The PDK used here is ASAP7 with modified .lib files: the timing, capacitance and power values were changed, while the .lef, .gds and wire RC files are unchanged. All results below are for the modified .lib, and differ from what the original PDK gives.

<file path="config.mk">
export PLATFORM = asap7
export DESIGN_NAME = uart_rx_fifo
export DESIGN_NICKNAME = d
export VERILOG_FILES = /design/src/rtl/uart_rx_fifo.sv
export SDC_FILE = /design/constraint.sdc
export NUM_CORES = 1
export LEC_CHECK = 0
export ABC_AREA = 1
export BC_NLDM_LIB_FILES = /design/modified/asap7sc7p5t_AO_RVT_FF_nldm_211120.lib /design/modified/asap7sc7p5t_INVBUF_RVT_FF_nldm_220122.lib /design/modified/asap7sc7p5t_OA_RVT_FF_nldm_211120.lib /design/modified/asap7sc7p5t_SIMPLE_RVT_FF_nldm_211120.lib /design/modified/asap7sc7p5t_SEQ_RVT_FF_nldm_220123.lib
export BUFFER_PORTS_ARGS = -buffer_cell BUFx4_ASAP7_75t_R
export CAP_MARGIN = 10
export CORE_ASPECT_RATIO = 0.75
export CORE_MARGIN = 1.5
export CORE_UTILIZATION = 45
export CORNER = BC
export DETAILED_ROUTE_END_ITERATION = 8
export PLACE_DENSITY = 0.67
export SLEW_MARGIN = 10
export SYNTH_ARGS = -nofsm -noshare
export SYNTH_HDL_FRONTEND = slang
export SYNTH_SLANG_ARGS = --single-unit
</file>
<file path="constraint.sdc">
# times in ps, capacitances in fF
create_clock -name clk -period 220 [get_ports clk]
set_input_delay 11 -clock clk [delete_from_list [all_inputs] [get_ports clk]]
set_output_delay 11 -clock clk [all_outputs]
set_load 2 [all_outputs]
</file>
<file path="src/rtl/uart_rx_fifo.sv">
// Receive-side byte FIFO placed directly after the UART receiver.
// Captures strobed bytes and presents them first-word-fall-through on a
// valid/ready interface. When a byte arrives while full, it is dropped,
// the stored data is left intact, and a sticky overflow flag is raised.
module uart_rx_fifo #(
  parameter int DEPTH  = 16,
  parameter int AFULL  = 12,
  parameter int ADDR_W = $clog2(DEPTH)
) (
  input  logic              clk,
  input  logic              i_rst,
  input  logic              i_data_avail,
  input  logic [7:0]        i_data_byte,
  output logic              o_valid,
  output logic [7:0]        o_data,
  input  logic              i_ready,
  output logic [ADDR_W:0]   o_count,
  output logic              o_full,
  output logic              o_almost_full,
  output logic              o_overflow,
  input  logic              i_clr_overflow
);

  localparam logic [ADDR_W:0] DEPTH_C = (ADDR_W+1)'(DEPTH);
  localparam logic [ADDR_W:0] AFULL_C = (ADDR_W+1)'(AFULL);

  logic [7:0]        mem [DEPTH];
  logic [ADDR_W-1:0] rd_ptr;
  logic [ADDR_W-1:0] wr_ptr;
  logic [ADDR_W:0]   count;
  logic              overflow;
  logic              push;
  logic              pop;
  logic              drop;

  // A pop in the same cycle frees a slot, so a full FIFO can still accept.
  always_comb begin
    pop  = o_valid & i_ready;
    push = i_data_avail & (~o_full | pop);
    drop = i_data_avail & o_full & ~pop;
  end

  // Byte storage; contents are never reset, only the pointers are.
  always_ff @(posedge clk) begin
    if (push && !i_rst) begin
      mem[wr_ptr] <= i_data_byte;
    end
  end

  // Pointers and occupancy; pointers wrap naturally at DEPTH.
  always_ff @(posedge clk) begin
    if (i_rst) begin
      rd_ptr <= '0;
      wr_ptr <= '0;
      count  <= '0;
    end else begin
      if (push) wr_ptr <= wr_ptr + 1'b1;
      if (pop)  rd_ptr <= rd_ptr + 1'b1;
      count <= count + {{ADDR_W{1'b0}}, push} - {{ADDR_W{1'b0}}, pop};
    end
  end

  // Sticky overflow; a drop in the same cycle as a clear keeps the flag set.
  always_ff @(posedge clk) begin
    if (i_rst) begin
      overflow <= 1'b0;
    end else if (drop) begin
      overflow <= 1'b1;
    end else if (i_clr_overflow) begin
      overflow <= 1'b0;
    end
  end

  // Status is derived from registered state only.
  always_comb begin
    o_valid       = (count != '0);
    o_data        = mem[rd_ptr];
    o_count       = count;
    o_full        = (count == DEPTH_C);
    o_almost_full = (count >= AFULL_C);
    o_overflow    = overflow;
  end

endmodule

</file>
<file path="asap7_excerpts/config.mk">
# Some lines of asap7/config.mk
# A value set with ?= is a default, which the design's own settings replace.
export DONT_USE_CELLS          = *x1p*_ASAP7* *xp*_ASAP7*
export DONT_USE_CELLS          += SDF* ICG*
export IO_PLACER_H             ?= M4
export IO_PLACER_V             ?= M5
export MIN_ROUTING_LAYER       ?= M2
export MIN_CLK_ROUTING_LAYER   ?= M4
export MAX_ROUTING_LAYER       ?= M7
</file>
<file path="asap7_excerpts/tech.lef">
# Some lines of asap7/lef/asap7_tech_1x_201209.lef
LAYER M2
  TYPE ROUTING ;
  DIRECTION HORIZONTAL ;
  WIDTH 0.018 ;
  PITCH 0.045 0.036 ;
END M2
LAYER M3
  TYPE ROUTING ;
  DIRECTION VERTICAL ;
  PITCH 0.036 ;
  WIDTH 0.018 ;
END M3
LAYER M4
  TYPE ROUTING ;
  DIRECTION HORIZONTAL ;
  PITCH 0.048 ;
  WIDTH 0.024 ;
END M4
LAYER M5
  TYPE ROUTING ;
  DIRECTION VERTICAL ;
  PITCH 0.048 ;
  WIDTH 0.024 ;
END M5
LAYER M6
  TYPE ROUTING ;
  DIRECTION HORIZONTAL ;
  PITCH 0.064 ;
  WIDTH 0.032 ;
END M6
LAYER M7
  TYPE ROUTING ;
  DIRECTION VERTICAL ;
  PITCH 0.064 ;
  WIDTH 0.032 ;
  TYPE ROUTING ;
  DIRECTION VERTICAL ;
END M7
# Some lines of asap7/lef/asap7sc7p5t_28_R_1x_220121a.lef
SITE asap7sc7p5t
  CLASS CORE ;
  SIZE 0.054 BY 0.270 ;
END asap7sc7p5t
</file>
<file path="asap7_excerpts/setRC.tcl">
# Some lines of asap7/setRC.tcl
# Resistance in kohm and capacitance in fF, per um of wire. Final timing uses extracted values instead.
set_layer_rc -layer M2 -resistance 4.62311E-02 -capacitance 1.84542E-01
set_layer_rc -layer M3 -resistance 3.63251E-02 -capacitance 1.53955E-01
set_layer_rc -layer M4 -resistance 2.03083E-02 -capacitance 1.89434E-01
set_layer_rc -layer M5 -resistance 1.93005E-02 -capacitance 1.71593E-01
set_layer_rc -layer M6 -resistance 1.18619E-02 -capacitance 1.76146E-01
set_layer_rc -layer M7 -resistance 1.25311E-02 -capacitance 1.47030E-01
set_wire_rc -signal -resistance 3.23151E-02 -capacitance 1.73323E-01
set_wire_rc -clock -resistance 5.13971E-02 -capacitance 1.44549E-01
</file>
<file path="asap7_excerpts/modified/cells.lib">
/* Modified .lib (not the original ASAP7 values) */
/* An excerpt, not the whole library; the values are the modified ones that the flow read. Cells:
   for some kinds of gate, the type with the most instances after synthesis of run 1. It also covers
   part of the worst setup path after layout of run 1. Delay tables are given for some arcs of that
   path, cut to the rows and columns near its slews and loads. Of an arc's conditions, only those
   that set its delay on the path are kept. The other tables are samples, cut to their first index
   points. Units and nominal conditions, the same in each file, are given once. Other cells,
   attributes and tables are omitted. */
/* /design/modified/asap7sc7p5t_AO_RVT_FF_nldm_211120.lib (modified) */
library (asap7sc7p5t_AO_RVT_FF_nldm_211120) {
  delay_model : table_lookup;
  capacitive_load_unit (1,ff);
  leakage_power_unit : "1pW";
  time_unit : "1ps";
  voltage_unit : "1V";
  nom_voltage : 0.77;
  lu_table_template (delay_template_7x7_x1) {
    variable_1 : input_net_transition;
    variable_2 : total_output_net_capacitance;
  }
  power_lut_template (power_template_7x7_x1) {
    variable_1 : input_transition_time;
    variable_2 : total_output_net_capacitance;
  }
  cell (AO21x1_ASAP7_75t_R) {
    area : 0.08748;
    leakage_power () {
      value : 29.5254;
    }
    pin (Y) {
      direction : output;
      function : "(A1 * A2) + (B)";
      timing () {
        related_pin : "A1";
        timing_sense : positive_unate;
        timing_type : combinational;
        cell_fall (delay_template_7x7_x1) {
          index_1 ("5, 10, 20, 40, 80");
          index_2 ("0.72, 1.44");
          values ( \
            "9.8374, 11.3444", \
            "10.8672, 12.3733", \
            "12.8519, 14.3703", \
            "15.7557, 17.3082", \
            "19.917, 21.5701" \
          );
        }
      }
      timing () {
        related_pin : "B";
        timing_sense : positive_unate;
        timing_type : combinational;
        when : "(!A1 * A2)";
        cell_fall (delay_template_7x7_x1) {
          index_1 ("5, 10");
          index_2 ("0.72, 1.44, 2.88");
          values ( \
            "10.3403, 11.8465, 14.4633", \
            "11.1095, 12.6169, 15.226" \
          );
        }
      }
      internal_power () {
        related_pin : "B";
        when : "(!A1 * !A2)";
        rise_power (power_template_7x7_x1) {
          index_1 ("5, 10");
          index_2 ("0.72, 1.44, 2.88");
          values ( \
            "0.115844, 0.121293, 0.12602", \
            "0.110281, 0.114766, 0.119658" \
          );
        }
      }
    }
    pin (A1) {
      direction : input;
      capacitance : 0.527007;
    }
    pin (A2) {
      direction : input;
      capacitance : 0.539047;
    }
    pin (B) {
      direction : input;
      capacitance : 0.539294;
    }
  }
}
/* /design/modified/asap7sc7p5t_INVBUF_RVT_FF_nldm_220122.lib (modified) */
library (asap7sc7p5t_INVBUF_RVT_FF_nldm_211120) {
  lu_table_template (delay_template_7x7_x1) {
    variable_1 : input_net_transition;
    variable_2 : total_output_net_capacitance;
  }
  cell (BUFx2_ASAP7_75t_R) {
    area : 0.0729;
    leakage_power () {
      value : 31.3123;
    }
    pin (Y) {
      direction : output;
      function : "A";
    }
    pin (A) {
      direction : input;
      capacitance : 0.403929;
    }
  }
  cell (BUFx4_ASAP7_75t_R) {
    area : 0.10206;
    pin (Y) {
      direction : output;
      function : "A";
      timing () {
        related_pin : "A";
        timing_sense : positive_unate;
        timing_type : combinational;
        cell_rise (delay_template_7x7_x1) {
          index_1 ("5, 10");
          index_2 ("2.88, 5.76, 11.52");
          values ( \
            "9.68857, 11.1289, 13.5579", \
            "10.5262, 12.001, 14.4519" \
          );
        }
      }
    }
    pin (A) {
      direction : input;
      capacitance : 0.407376;
    }
  }
  cell (BUFx6f_ASAP7_75t_R) {
    area : 0.1458;
    pin (Y) {
      direction : output;
      function : "A";
      timing () {
        related_pin : "A";
        timing_sense : positive_unate;
        timing_type : combinational;
        cell_fall (delay_template_7x7_x1) {
          index_1 ("20, 40, 80");
          index_2 ("5.76, 11.52, 23.04, 46.08");
          values ( \
            "9.76574, 11.2293, 13.848, 18.8529", \
            "12.1986, 13.73, 16.4052, 21.4276", \
            "15.624, 17.271, 20.0397, 25.0806" \
          );
        }
      }
    }
    pin (A) {
      direction : input;
      capacitance : 0.933212;
    }
  }
  cell (INVx1_ASAP7_75t_R) {
    area : 0.04374;
    leakage_power () {
      value : 12.7203;
    }
    pin (Y) {
      direction : output;
      function : "!A";
      timing () {
        related_pin : "A";
        timing_sense : negative_unate;
        timing_type : combinational;
        cell_fall (delay_template_7x7_x1) {
          index_1 ("5, 10, 20");
          index_2 ("11.52, 23.04, 46.08");
          values ( \
            "15.1496, 28.6976, 55.8236", \
            "15.9404, 29.4864, 56.5932", \
            "17.5621, 31.1283, 58.2328" \
          );
        }
      }
    }
    pin (A) {
      direction : input;
      capacitance : 0.574321;
    }
  }
}
/* /design/modified/asap7sc7p5t_OA_RVT_FF_nldm_211120.lib (modified) */
library (asap7sc7p5t_OA_RVT_FF_nldm_211120) {
  lu_table_template (delay_template_7x7_x1) {
    variable_1 : input_net_transition;
    variable_2 : total_output_net_capacitance;
  }
  cell (OA21x2_ASAP7_75t_R) {
    area : 0.10206;
    leakage_power () {
      value : 41.4375;
    }
    pin (Y) {
      direction : output;
      function : "(A1 * B) + (A2 * B)";
      timing () {
        related_pin : "A1";
        timing_sense : positive_unate;
        timing_type : combinational;
        cell_rise (delay_template_7x7_x1) {
          index_1 ("5, 10, 20");
          index_2 ("1.44, 2.88");
          values ( \
            "14.9911, 17.4166", \
            "16.3919, 18.818", \
            "19.0775, 21.4786" \
          );
        }
      }
    }
    pin (A1) {
      direction : input;
      capacitance : 0.556521;
    }
    pin (A2) {
      direction : input;
      capacitance : 0.583641;
    }
    pin (B) {
      direction : input;
      capacitance : 0.572689;
    }
  }
}
/* /design/modified/asap7sc7p5t_SIMPLE_RVT_FF_nldm_211120.lib (modified) */
library (asap7sc7p5t_SIMPLE_RVT_FF_nldm_250407) {
  lu_table_template (delay_template_7x7) {
    variable_1 : input_net_transition;
    variable_2 : total_output_net_capacitance;
  }
  power_lut_template (power_template_7x7) {
    variable_1 : input_transition_time;
    variable_2 : total_output_net_capacitance;
  }
  cell (AND3x1_ASAP7_75t_R) {
    area : 0.08748;
    cell_leakage_power : 40.6238;
    leakage_power () {
      value : 40.6238;
    }
    pin (Y) {
      direction : output;
      function : "(A * B * C)";
      timing () {
        related_pin : "A";
        timing_sense : positive_unate;
        timing_type : combinational;
        cell_rise (delay_template_7x7) {
          index_1 ("5, 10, 20");
          index_2 ("0.72, 1.44, 2.88");
          values ( \
            "13.6292, 15.8443, 19.6268", \
            "14.7158, 16.9186, 20.6951", \
            "16.8696, 19.0839, 22.8724" \
          );
        }
      }
    }
    pin (A) {
      direction : input;
      capacitance : 0.607589;
    }
    pin (B) {
      direction : input;
      capacitance : 0.569576;
    }
    pin (C) {
      direction : input;
      capacitance : 0.600238;
    }
  }
  cell (FAx1_ASAP7_75t_R) {
    area : 0.20412;
    cell_leakage_power : 55.2634;
    leakage_power () {
      value : 55.2634;
    }
    pin (CON) {
      direction : output;
      function : "(!A * !B) + (!A * !CI) + (!B * !CI)";
      timing () {
        related_pin : "A";
        timing_sense : negative_unate;
        timing_type : combinational;
        cell_rise (delay_template_7x7) {
          index_1 ("5, 10, 20");
          index_2 ("0.72, 1.44");
          values ( \
            "8.2872, 10.5173", \
            "9.08624, 11.3239", \
            "10.5479, 12.7854" \
          );
        }
      }
    }
    pin (SN) {
      direction : output;
      function : "(A * B * !CI) + (A * !B * CI) + (!A * B * CI) + (!A * !B * !CI)";
    }
    pin (A) {
      direction : input;
      capacitance : 1.61419;
    }
    pin (B) {
      direction : input;
      capacitance : 1.77116;
    }
    pin (CI) {
      direction : input;
      capacitance : 1.30452;
    }
  }
  cell (NAND2x1_ASAP7_75t_R) {
    area : 0.08748;
    cell_leakage_power : 27.7487;
    leakage_power () {
      value : 27.7487;
    }
    pin (Y) {
      direction : output;
      function : "(!A) + (!B)";
      timing () {
        related_pin : "A";
        timing_sense : negative_unate;
        timing_type : combinational;
        cell_rise (delay_template_7x7) {
          index_1 ("5, 10");
          index_2 ("0.72, 1.44, 2.88");
          values ( \
            "4.03257, 5.07374, 7.09764", \
            "4.88487, 5.93226, 7.96994" \
          );
        }
      }
      internal_power () {
        related_pin : "B";
        rise_power (power_template_7x7) {
          index_1 ("5, 10, 20");
          index_2 ("0.72, 1.44");
          values ( \
            "0.186474, 0.203877", \
            "0.170076, 0.185174", \
            "0.164278, 0.17331" \
          );
        }
      }
    }
    pin (A) {
      direction : input;
      capacitance : 0.917133;
    }
    pin (B) {
      direction : input;
      capacitance : 0.918467;
    }
  }
  cell (NOR2x1_ASAP7_75t_R) {
    area : 0.08748;
    cell_leakage_power : 17.4317;
    leakage_power () {
      value : 17.4317;
    }
    pin (Y) {
      direction : output;
      function : "(!A * !B)";
      timing () {
        related_pin : "A";
        timing_sense : negative_unate;
        timing_type : combinational;
        cell_rise (delay_template_7x7) {
          index_1 ("5, 10");
          index_2 ("0.72, 1.44, 2.88");
          values ( \
            "4.59917, 5.87965, 8.38411", \
            "5.42528, 6.74663, 9.26362" \
          );
        }
      }
    }
    pin (A) {
      direction : input;
      capacitance : 0.980496;
    }
    pin (B) {
      direction : input;
      capacitance : 0.993771;
    }
  }
  cell (XOR2x2_ASAP7_75t_R) {
    area : 0.16038;
    cell_leakage_power : 63.088;
    leakage_power () {
      value : 63.088;
    }
    pin (Y) {
      direction : output;
      function : "(A * !B) + (!A * B)";
      timing () {
        related_pin : "A";
        timing_sense : non_unate;
        timing_type : combinational;
        cell_rise (delay_template_7x7) {
          index_1 ("5, 10");
          index_2 ("1.44, 2.88");
          values ( \
            "11.7355, 13.0488", \
            "12.4809, 13.7964" \
          );
        }
      }
    }
    pin (A) {
      direction : input;
      capacitance : 0.716995;
    }
    pin (B) {
      direction : input;
      capacitance : 0.778853;
    }
  }
}
/* /design/modified/asap7sc7p5t_SEQ_RVT_FF_nldm_220123.lib (modified) */
library (asap7sc7p5t_SEQ_RVT_FF_nldm_220123) {
  lu_table_template (delay_template_7x7) {
    variable_1 : input_net_transition;
    variable_2 : total_output_net_capacitance;
  }
  power_lut_template (passive_power_template_7x1) {
    variable_1 : input_transition_time;
  }
  cell (DFFHQNx1_ASAP7_75t_R) {
    area : 0.2916;
    leakage_power () {
      value : 87.4048;
    }
    pin (QN) {
      direction : output;
      function : "IQN";
      timing () {
        related_pin : "CLK";
        timing_sense : non_unate;
        timing_type : rising_edge;
        cell_rise (delay_template_7x7) {
          index_1 ("5, 10");
          index_2 ("1.44, 2.88");
          values ( \
            "23.7352, 27.2211", \
            "24.7164, 28.2062" \
          );
        }
      }
    }
    pin (CLK) {
      direction : input;
      capacitance : 0.401948;
      internal_power () {
        when : "(!D * !QN)";
        fall_power (passive_power_template_7x1) {
          index_1 ("5, 10, 20");
          values ( \
            "0.656944, 0.651641, 0.646922" \
          );
        }
      }
    }
    pin (D) {
      direction : input;
      capacitance : 0.478439;
    }
    ff (IQN,IQNN) {
      clocked_on : "CLK";
      next_state : "!D";
    }
  }
}
</file>
# results with the modified .lib
* The excerpt's cells in the synthesized netlist of run 1
** Cells by type
- AO21x1 :: count 277, area 24.232 um2
- DFFHQNx1 :: count 146, area 42.574 um2
- NAND2x1 :: count 124, area 10.848 um2
- BUFx2 :: count 79, area 5.759 um2
- NOR2x1 :: count 38, area 3.324 um2
- INVx1 :: count 27, area 1.181 um2
- AND3x1 :: count 7, area 0.612 um2
- XOR2x2 :: count 3, area 0.481 um2
- FAx1 :: count 1, area 0.204 um2
- BUFx6f :: count 1, area 0.146 um2
- OA21x2 :: count 1, area 0.102 um2
- other types (14) :: count 167, area 25.355 um2
- total :: count 871, area 114.818 um2

* Worst setup path after layout of run 1, arc by arc
Loads are pin plus wire capacitance. Wire resistance can move a delay away from a plain table lookup.
** Launch
- Path kind :: register -> output
- Clock arrival at the launching flip-flop :: 28.3 ps
** Arcs
- DFFHQNx1 :: arc CLK->QN, edge in and out rise->rise, input wire delay 0.0 ps, input transition 6.3 ps, fanout 2, load 1.45 fF, cell delay 24.0 ps, arrival at the output 52.3 ps
- INVx1 :: arc A->Y, edge in and out rise->fall, input wire delay 0.2 ps, input transition 11.1 ps, fanout 27, load 21.96 fF, cell delay 24.0 ps, arrival at the output 76.5 ps
- BUFx6f :: arc A->Y, edge in and out fall->fall, input wire delay 1.5 ps, input transition 63.2 ps, fanout 28, load 21.53 fF, cell delay 14.7 ps, arrival at the output 92.7 ps
- AO21x1 :: arc A1->Y, edge in and out fall->fall, input wire delay 7.6 ps, input transition 27.3 ps, fanout 1, load 0.63 fF, cell delay 13.7 ps, arrival at the output 113.9 ps
- AO21x1 :: arc B->Y, edge in and out fall->fall, input wire delay 0.0 ps, input transition 5.0 ps, fanout 1, load 0.83 fF, cell delay 10.6 ps, arrival at the output 124.5 ps
- AO21x1 :: arc A1->Y, edge in and out fall->fall, input wire delay 0.1 ps, input transition 6.2 ps, fanout 1, load 1.01 fF, cell delay 10.6 ps, arrival at the output 135.3 ps
- AO21x1 :: arc A1->Y, edge in and out fall->fall, input wire delay 0.1 ps, input transition 6.1 ps, fanout 1, load 1.36 fF, cell delay 11.3 ps, arrival at the output 146.7 ps
- NAND2x1 :: arc A->Y, edge in and out fall->rise, input wire delay 0.2 ps, input transition 7.4 ps, fanout 1, load 0.76 fF, cell delay 4.5 ps, arrival at the output 151.4 ps
- BUFx4 :: arc A->Y, edge in and out rise->rise, input wire delay 0.1 ps, input transition 5.1 ps, fanout 1, load 2.18 fF, cell delay 9.3 ps, arrival at the output 160.7 ps
** At the end point
- Arrival :: 161.0 ps
- Required time :: 209.0 ps
- Path slack :: 48.0 ps

# results with the modified .lib
==> results of run 1 <==
-- cells by family (layout without fill, tap and decap cells) --
kind of cell / Yosys count / in the layout / synth area share (%)
AOI/OAI and AO/OA: 315 / 315 / 25.0
and+or+nand+nor: 290 / 290 / 29.9
DFF: 146 / 146 / 37.1
buffers and inverters: 116 / 120 / 7.40
xor gates and xnor gates: 3 / 3 / 0.419
adders and majority gates: 1 / 1 / 0.178
-- Yosys cell counts --
cell and count:
AO21x1 277, DFFHQNx1 146, NAND2x1 124, NAND3x1 98, BUFx2 79, NOR2x1 38, AOI21x1 34, INVx1 27
NOR2x2 10, AND3x1 7, NAND2x2 7, BUFx12f 4, NOR3x2 3, XOR2x2 3, AND2x2 2, BUFx3 2
INVx2 2, AO32x1 1, AOI211x1 1, AOI22x1 1, BUFx6f 1, FAx1 1, INVx3 1, NAND3x2 1
OA21x2 1
-- repair_timing --
item / 4_1_cts / 5_1_grt
hold buffers: 10 / 1
setup buffers: 0 / 0
hold endpoints to repair: 36 / 1
-- worst max-delay path by stage --
stage / from / endpoint / slack, ps / cells after the start
final: register / o_data[7] / 48 / 8
after global routing: register / o_data[6] / 42 / 8
after CTS: register / o_data[6] / 51 / 8
after detailed placement: o_count[1]$_SDFF_PP0_ / mem[5][2]$_DFFE_PP_ / 75 / 10
after global placement: o_count[1]$_SDFF_PP0_ / mem[4][1]$_DFFE_PP_ / 77 / 10
after floorplan: o_count[1]$_SDFF_PP0_ / o_count[4]$_SDFF_PP0_ / 82 / 12
-- worst max-delay path, stage by stage, from the launching register on --
cell	delay (ps)
DFFHQNx1	24
INVx1	24
BUFx6f	15
AO21x1	14
AO21x1	11
AO21x1	11
AO21x1	11
NAND2x1	4
BUFx4	9
-- sequential cells by signal, indices dropped and copies added (netlist names), named ones only --
register and count:
mem 128, rd_ptr 4, o_count 5, wr_ptr 4, o_overflow 1
-- per-layer routing --
metal	GRT usage [%]	part of all wire [%]	up-vias
M3	13.9	46	256
M2	18.5	45	4052
M4	2.24	7.4	43
M7	0	0	-
M1	-	-	2913
M6	0	0	0
M5	1.29	1.4	0
-- power groups by stage --
stage               Clock (mW)  Sequential [mW]  Combinational, mW
global placement             0             1.22              0.963
global route             0.974             1.22               1.02
CTS                      0.942             1.21              0.976
floorplan                    0             1.21              0.806
detailed placement           0             1.22              0.969
finish                   0.934             1.21              0.968
-- per-stage QoR --
step	setup WS, ps	utilization (%)	hold WS [ps]
floorplan	81.6	-	17.7
global placement	77.1	46.5	19.7
detailed placement	74.7	46.5	19.4
CTS	50.9	48.6	0.0734
global route	42.3	48.7	0.573
finish	48.0	48.7	1.64
-- layout make-up --
cell class / instances / area, µm² / area share [%]
Clock buffer: 22 / 3.91 / 3.23
Clock inverter: 9 / 0.656 / 0.542
Inverter: 30 / 1.37 / 1.13
Multi-Input combinational cell: 609 / 63.7 / 52.7
Sequential cell: 146 / 42.6 / 35.2
Tap cell: 100 / 2.92 / 2.41
Timing Repair Buffer: 59 / 5.77 / 4.77
==> flow_metrics.py, run 1 <==
metrics = {
    "worst_hold_path": {
        "hp-start": "i_data_avail",
        "worstHoldPathCells": 4,
        "hold_class": "in2reg",
        "worst_hold_path.endpoint": "wr_ptr[0]$_SDFFE_PP0P_",
    },
    "placement": {
        "gp_congestion": 0.533,
        "dp_hpwl_mm": 1.33,
        "numPortBuffers": 29,
        "numPlacedInstances": 933,
        "dpl_cell_area_um2": 116,
    },
    "drt": {
        "drtPass1Iterations": 4,
        "route.m3.wl_um": 994,
        "drt_iter0_drc": 242,
        "m4_length_um": 158,
        "wl_per_cell_um": 2.20,
        "ant_nets": 0,
        "drcViolationCount": 0,
        "wl_m2_um": 963,
        "viasPerCell": 7.45,
        "wirelength_mm": 2.15,
        "dr_total_vias": 7264,
    },
    "clocking": {
        "cts_buffers": 17,
        "root_buffer": "BUFx4",
        "cts_htree_levels": 4,
        "insertion_delay_ps": 29,
        "cts_tree": "built",
        "cts_resized": 0,
        "clk_path_buf_depth": 2,
        "cts.sinks": 146,
        "clk_pin_slew_ps": 6,
    },
    "sta": {
        "tightestPinTransition_ps": 98.7,
        "fin_crit_ps": 172,
        "max_freq_mhz": 5810,
        "fin_crit_sh_pct": 78.2,
        "fin_skew_ps": 2.45,
        "finalHoldViolations": 0,
        "finalSetupViolations": 0,
        "slew_viol_final": 0,
        "rsz0062_at_grt": "no",
        "max_slew_margin_pct": 69.2,
        "setup_tns_ps": 0,
    },
    "setup_path": {
        "crit_fanout": 28,
        "r2r-start": "o_count[1]$_SDFF_PP0_",
        "start_kind": "register",
        "ff2ff_setup_slack_ps": 70,
        "worstPathRequired_ps": 209,
        "reg2reg_depth": 10,
        "end_kind": "primary output",
        "worstPathArrival_ps": 161,
        "rr_endpoint": "mem[10][3]$_DFFE_PP_",
        "critPathKind": "reg2out",
    },
    "die": {
        "ios": 30,
        "start_util_pct": 46.2,
        "die_y_um": 16.8,
        "die_area_um2": 361,
        "core-area_um2": 249,
        "fp-row-count": 50,
        "dieWidth_um": 21.4,
    },
    "synthesis": {
        "synth_top_area_share_pct": 37.1,
        "synth_fp_nets": 885,
        "netlist_area_um2": 115,
        "synth.distinct_cells": 25,
        "ys_seq_elements": 146,
        "synth.avg_cell_area_um2": 0.132,
        "yosysTopAreaCell": "DFFHQNx1",
        "syn_inst": 871,
        "ys_warn_count": 1,
        "synth_area_leaders": "DFFHQNx1 37%, AO21x1 21%, NAND3x1 14%",
        "yosysSeqAreaShare_pct": 37.1,
    },
    "cells_and_area": {
        "syn2layout_area_growth_pct": 5.33,
        "fin_cells": 975,
        "layout_common_cells": "277 x AO21x1, 146 x DFFHQNx1, 124 x NAND2x1, 98 x NAND3x1, 38 x NOR2x1",
        "fillers": 1250,
        "diodes": 0,
        "final_area_um2": 121,
        "drive_above_1_share_pct": 13.7,
        "final_common_cell": "AO21x1",
        "nNetsFinal": 877,
    },
    "power": {
        "power.density_nw_per_um2": 25700,
        "irDropWorstVdd_mv": 7.24,
        "p_leak_nw": 33.6,
        "power_mw": 3.11,
        "pwr-share-seq_pct": 38.8,
        "clkPwrFrac_pct": 30.0,
        "p_sw_mw": 0.910,
        "p_comb_share_pct": 31.1,
        "switching_share_pct": 29.3,
        "intPower_mw": 2.20,
    },
    "global_routing": {
        "grt_max_degree": 65,
        "track_usage_pct": 7.39,
        "grt_pass1_vias": 6585,
        "grt_pass1_wl_mm": 3.41,
        "grt_overflow_total": 0,
    },
    "flow_run": {
        "maxCapViolations": 0,
    },
    "run_status": {
        "status": "finished, final reports clean",
    },
}
No activity file was read; power rests on OpenSTA's default activity.
==> inputs of run 2 (changes only) <==
==> constraint.sdc (replaced) <==
# times in ps, capacitances in fF
create_clock -name clk -period 170 [get_ports clk]
set_input_delay 8.5 -clock clk [delete_from_list [all_inputs] [get_ports clk]]
set_output_delay 8.5 -clock clk [all_outputs]
set_load 2 [all_outputs]
# results with the modified .lib
==> run 2 against run 1 <==
Against the previous run: design area up 0.51%; die area unchanged; clock skew up 0.057 ps; routed wire length down 2.2%; critical path depth unchanged; sequential share of layout area down 0.18 points; sequential power up 29%; worst setup slack worse by 37 ps; register-to-register slack worse by 41 ps; worst hold slack better by 0.94 ps; combinational power up 31%; total power up 28%; critical path type unchanged; largest cell class unchanged.
==> flow_metrics.py, run 2 (synthesis results as in run 1) <==
metrics = {
    "clocking": {
        "root_buffer": "BUFx4",
        "cts.sinks": 146,
        "clk_path_buf_depth": 2,
        "clk_pin_slew_ps": 6,
        "cts_tree": "built",
        "cts_resized": 0,
        "insertion_delay_ps": 29,
        "cts_buffers": 17,
        "cts_htree_levels": 4,
    },
    "die": {
        "die_area_um2": 361,
        "ios": 30,
        "start_util_pct": 46.2,
        "die_y_um": 16.8,
        "core-area_um2": 249,
        "dieWidth_um": 21.4,
        "fp-row-count": 50,
    },
    "setup_path": {
        "crit_path_frequent_cell": "AO21x1",
        "critPathKind": "reg2out",
        "cp_cell_sequence": "INVx1 -> BUFx6f -> AO21x1 -> AO21x1 -> AO21x1 -> AO21x1 -> NAND2x1 -> BUFx4",
        "cpMaxStageDelayCell": "DFFHQNx1",
        "worst_path_largest_cell_delay_ps": 23,
        "end_kind": "primary output",
        "worstPathRequired_ps": 162,
        "crit_fanout": 29,
        "start_kind": "register",
        "worstPathArrival_ps": 150,
    },
    "drt": {
        "drtPass1Iterations": 4,
        "ant_nets": 0,
        "dr_total_vias": 7262,
        "drcViolationCount": 0,
        "wl_per_cell_um": 2.13,
        "drt_iter0_drc": 180,
        "viasPerCell": 7.37,
        "wirelength_mm": 2.10,
    },
    "cells_and_area": {
        "layout_common_cells": "277 x AO21x1, 146 x DFFHQNx1, 124 x NAND2x1, 98 x NAND3x1, 38 x NOR2x1",
        "top_register": "mem",
        "drive_above_1_share_pct": 14.7,
        "multiInputGateArea_um2": 63.7,
        "regArea_um2": 42.6,
        "final_area_um2": 122,
        "final_common_cell": "AO21x1",
        "syn2layout_area_growth_pct": 5.87,
        "fillers": 1241,
        "nNetsFinal": 887,
        "largest_reg_flops": 128,
        "diodes": 0,
    },
    "sta": {
        "setup_tns_ps": 0,
        "fin_crit_sh_pct": 93.4,
        "max_freq_mhz": 6300,
        "finalSetupViolations": 0,
        "tightestPinTransition_ps": 83.6,
        "finalHoldViolations": 0,
        "rsz0062_at_grt": "no",
        "fin_crit_ps": 159,
        "slew_viol_final": 0,
        "fin_skew_ps": 2.51,
        "max_slew_margin_pct": 73.9,
    },
    "power": {
        "p_leak_nw": 33.8,
        "irDropWorstVdd_mv": 8.50,
        "power.density_nw_per_um2": 32700,
    },
    "worst_hold_path": {
        "hold_class": "in2reg",
    },
    "global_routing": {
        "grt_pass1_vias": 6525,
        "grt_max_degree": 65,
        "track_usage_pct": 7.25,
        "grt_pass1_wl_mm": 3.38,
        "grt_overflow_total": 0,
    },
    "flow_run": {
        "maxCapViolations": 0,
    },
    "run_status": {
        "status": "finished, final reports clean",
    },
    "placement": {
        "numPortBuffers": 29,
        "gp_congestion": 0.531,
        "dpl_cell_area_um2": 116,
        "dp_hpwl_mm": 1.34,
    },
}
run 2: cell count changes in the layout (fill, tap and decap cells not counted), sizes merged:
cell	previous run	this run
BUF	81	88
INV	39	42
run 2: power by group:
part | switching, mW | internal, mW
Clock | 0.421 | 0.725
Combinational | 0.638 | 0.633
Sequential | 0.112 | 1.45
Total | 1.17 | 2.81
run 2: metrics by stage:
stage	hold WS, ps	instances	setup slack [ps]	power [mW]	utilization (%)
after global routing	2.28	985	7.90	4.11	48.9
final	2.57	985	11.2	3.98	48.9
after floorplan	15.2	871	31.6	2.61	-
after global placement	17.0	938	29.7	2.84	46.7
after CTS	2.37	985	14.7	4.01	48.9
after detailed placement	17.3	938	27.5	2.85	46.7
run 2: worst paths after layout:
check / start / end / slack (ps) / depth (start not counted)
setup / recovery: register / o_data[6] / 11 / 8
hold / removal: i_data_byte[2] / mem[11][2]$_DFFE_PP_ / 3 / 4
setup reg to reg: o_count[1]$_SDFF_PP0_ / o_count[4]$_SDFF_PP0_ / 29 / 12
hold reg to reg: mem[3][0]$_DFFE_PP_ / mem[3][0]$_DFFE_PP_ / 21 / 1
run 2: cell type report:
type                            count  share of cell area (%)
Sequential cell                   146                    35.0
Timing Repair Buffer               69                    5.46
Inverter                           30                    1.13
Clock inverter                     12                   0.660
Multi-Input combinational cell    609                    52.4
Tap cell                          100                    2.40
Clock buffer                       19                    2.89
run 2: layer usage:
metal / part of all wire, % / wire (µm) / vias to the layer above / track usage (%)
M5: 1.3 / 27 / 0 / 1.22
M1: - / - / 2933 / -
M6: 0 / 0 / 0 / 0
M4: 7.2 / 152 / 39 / 2.23
M2: 46 / 962 / 4015 / 18.7
M7: 0 / 0 / - / 0
M3: 46 / 959 / 275 / 13.2
run 2: critical path: cells and delay by family (launching register included):
family,cells,cell delay [ps]
buffers and inverters,3,35
AO/OA/AOI/OAI,4,47
AND/OR/NAND/NOR,1,4
flip-flops,1,23
run 2: timing repair:
item                      in CTS  in global routing
hold buffers                  16                  0
setup buffers                  0                  0
hold endpoints to repair     133                  0
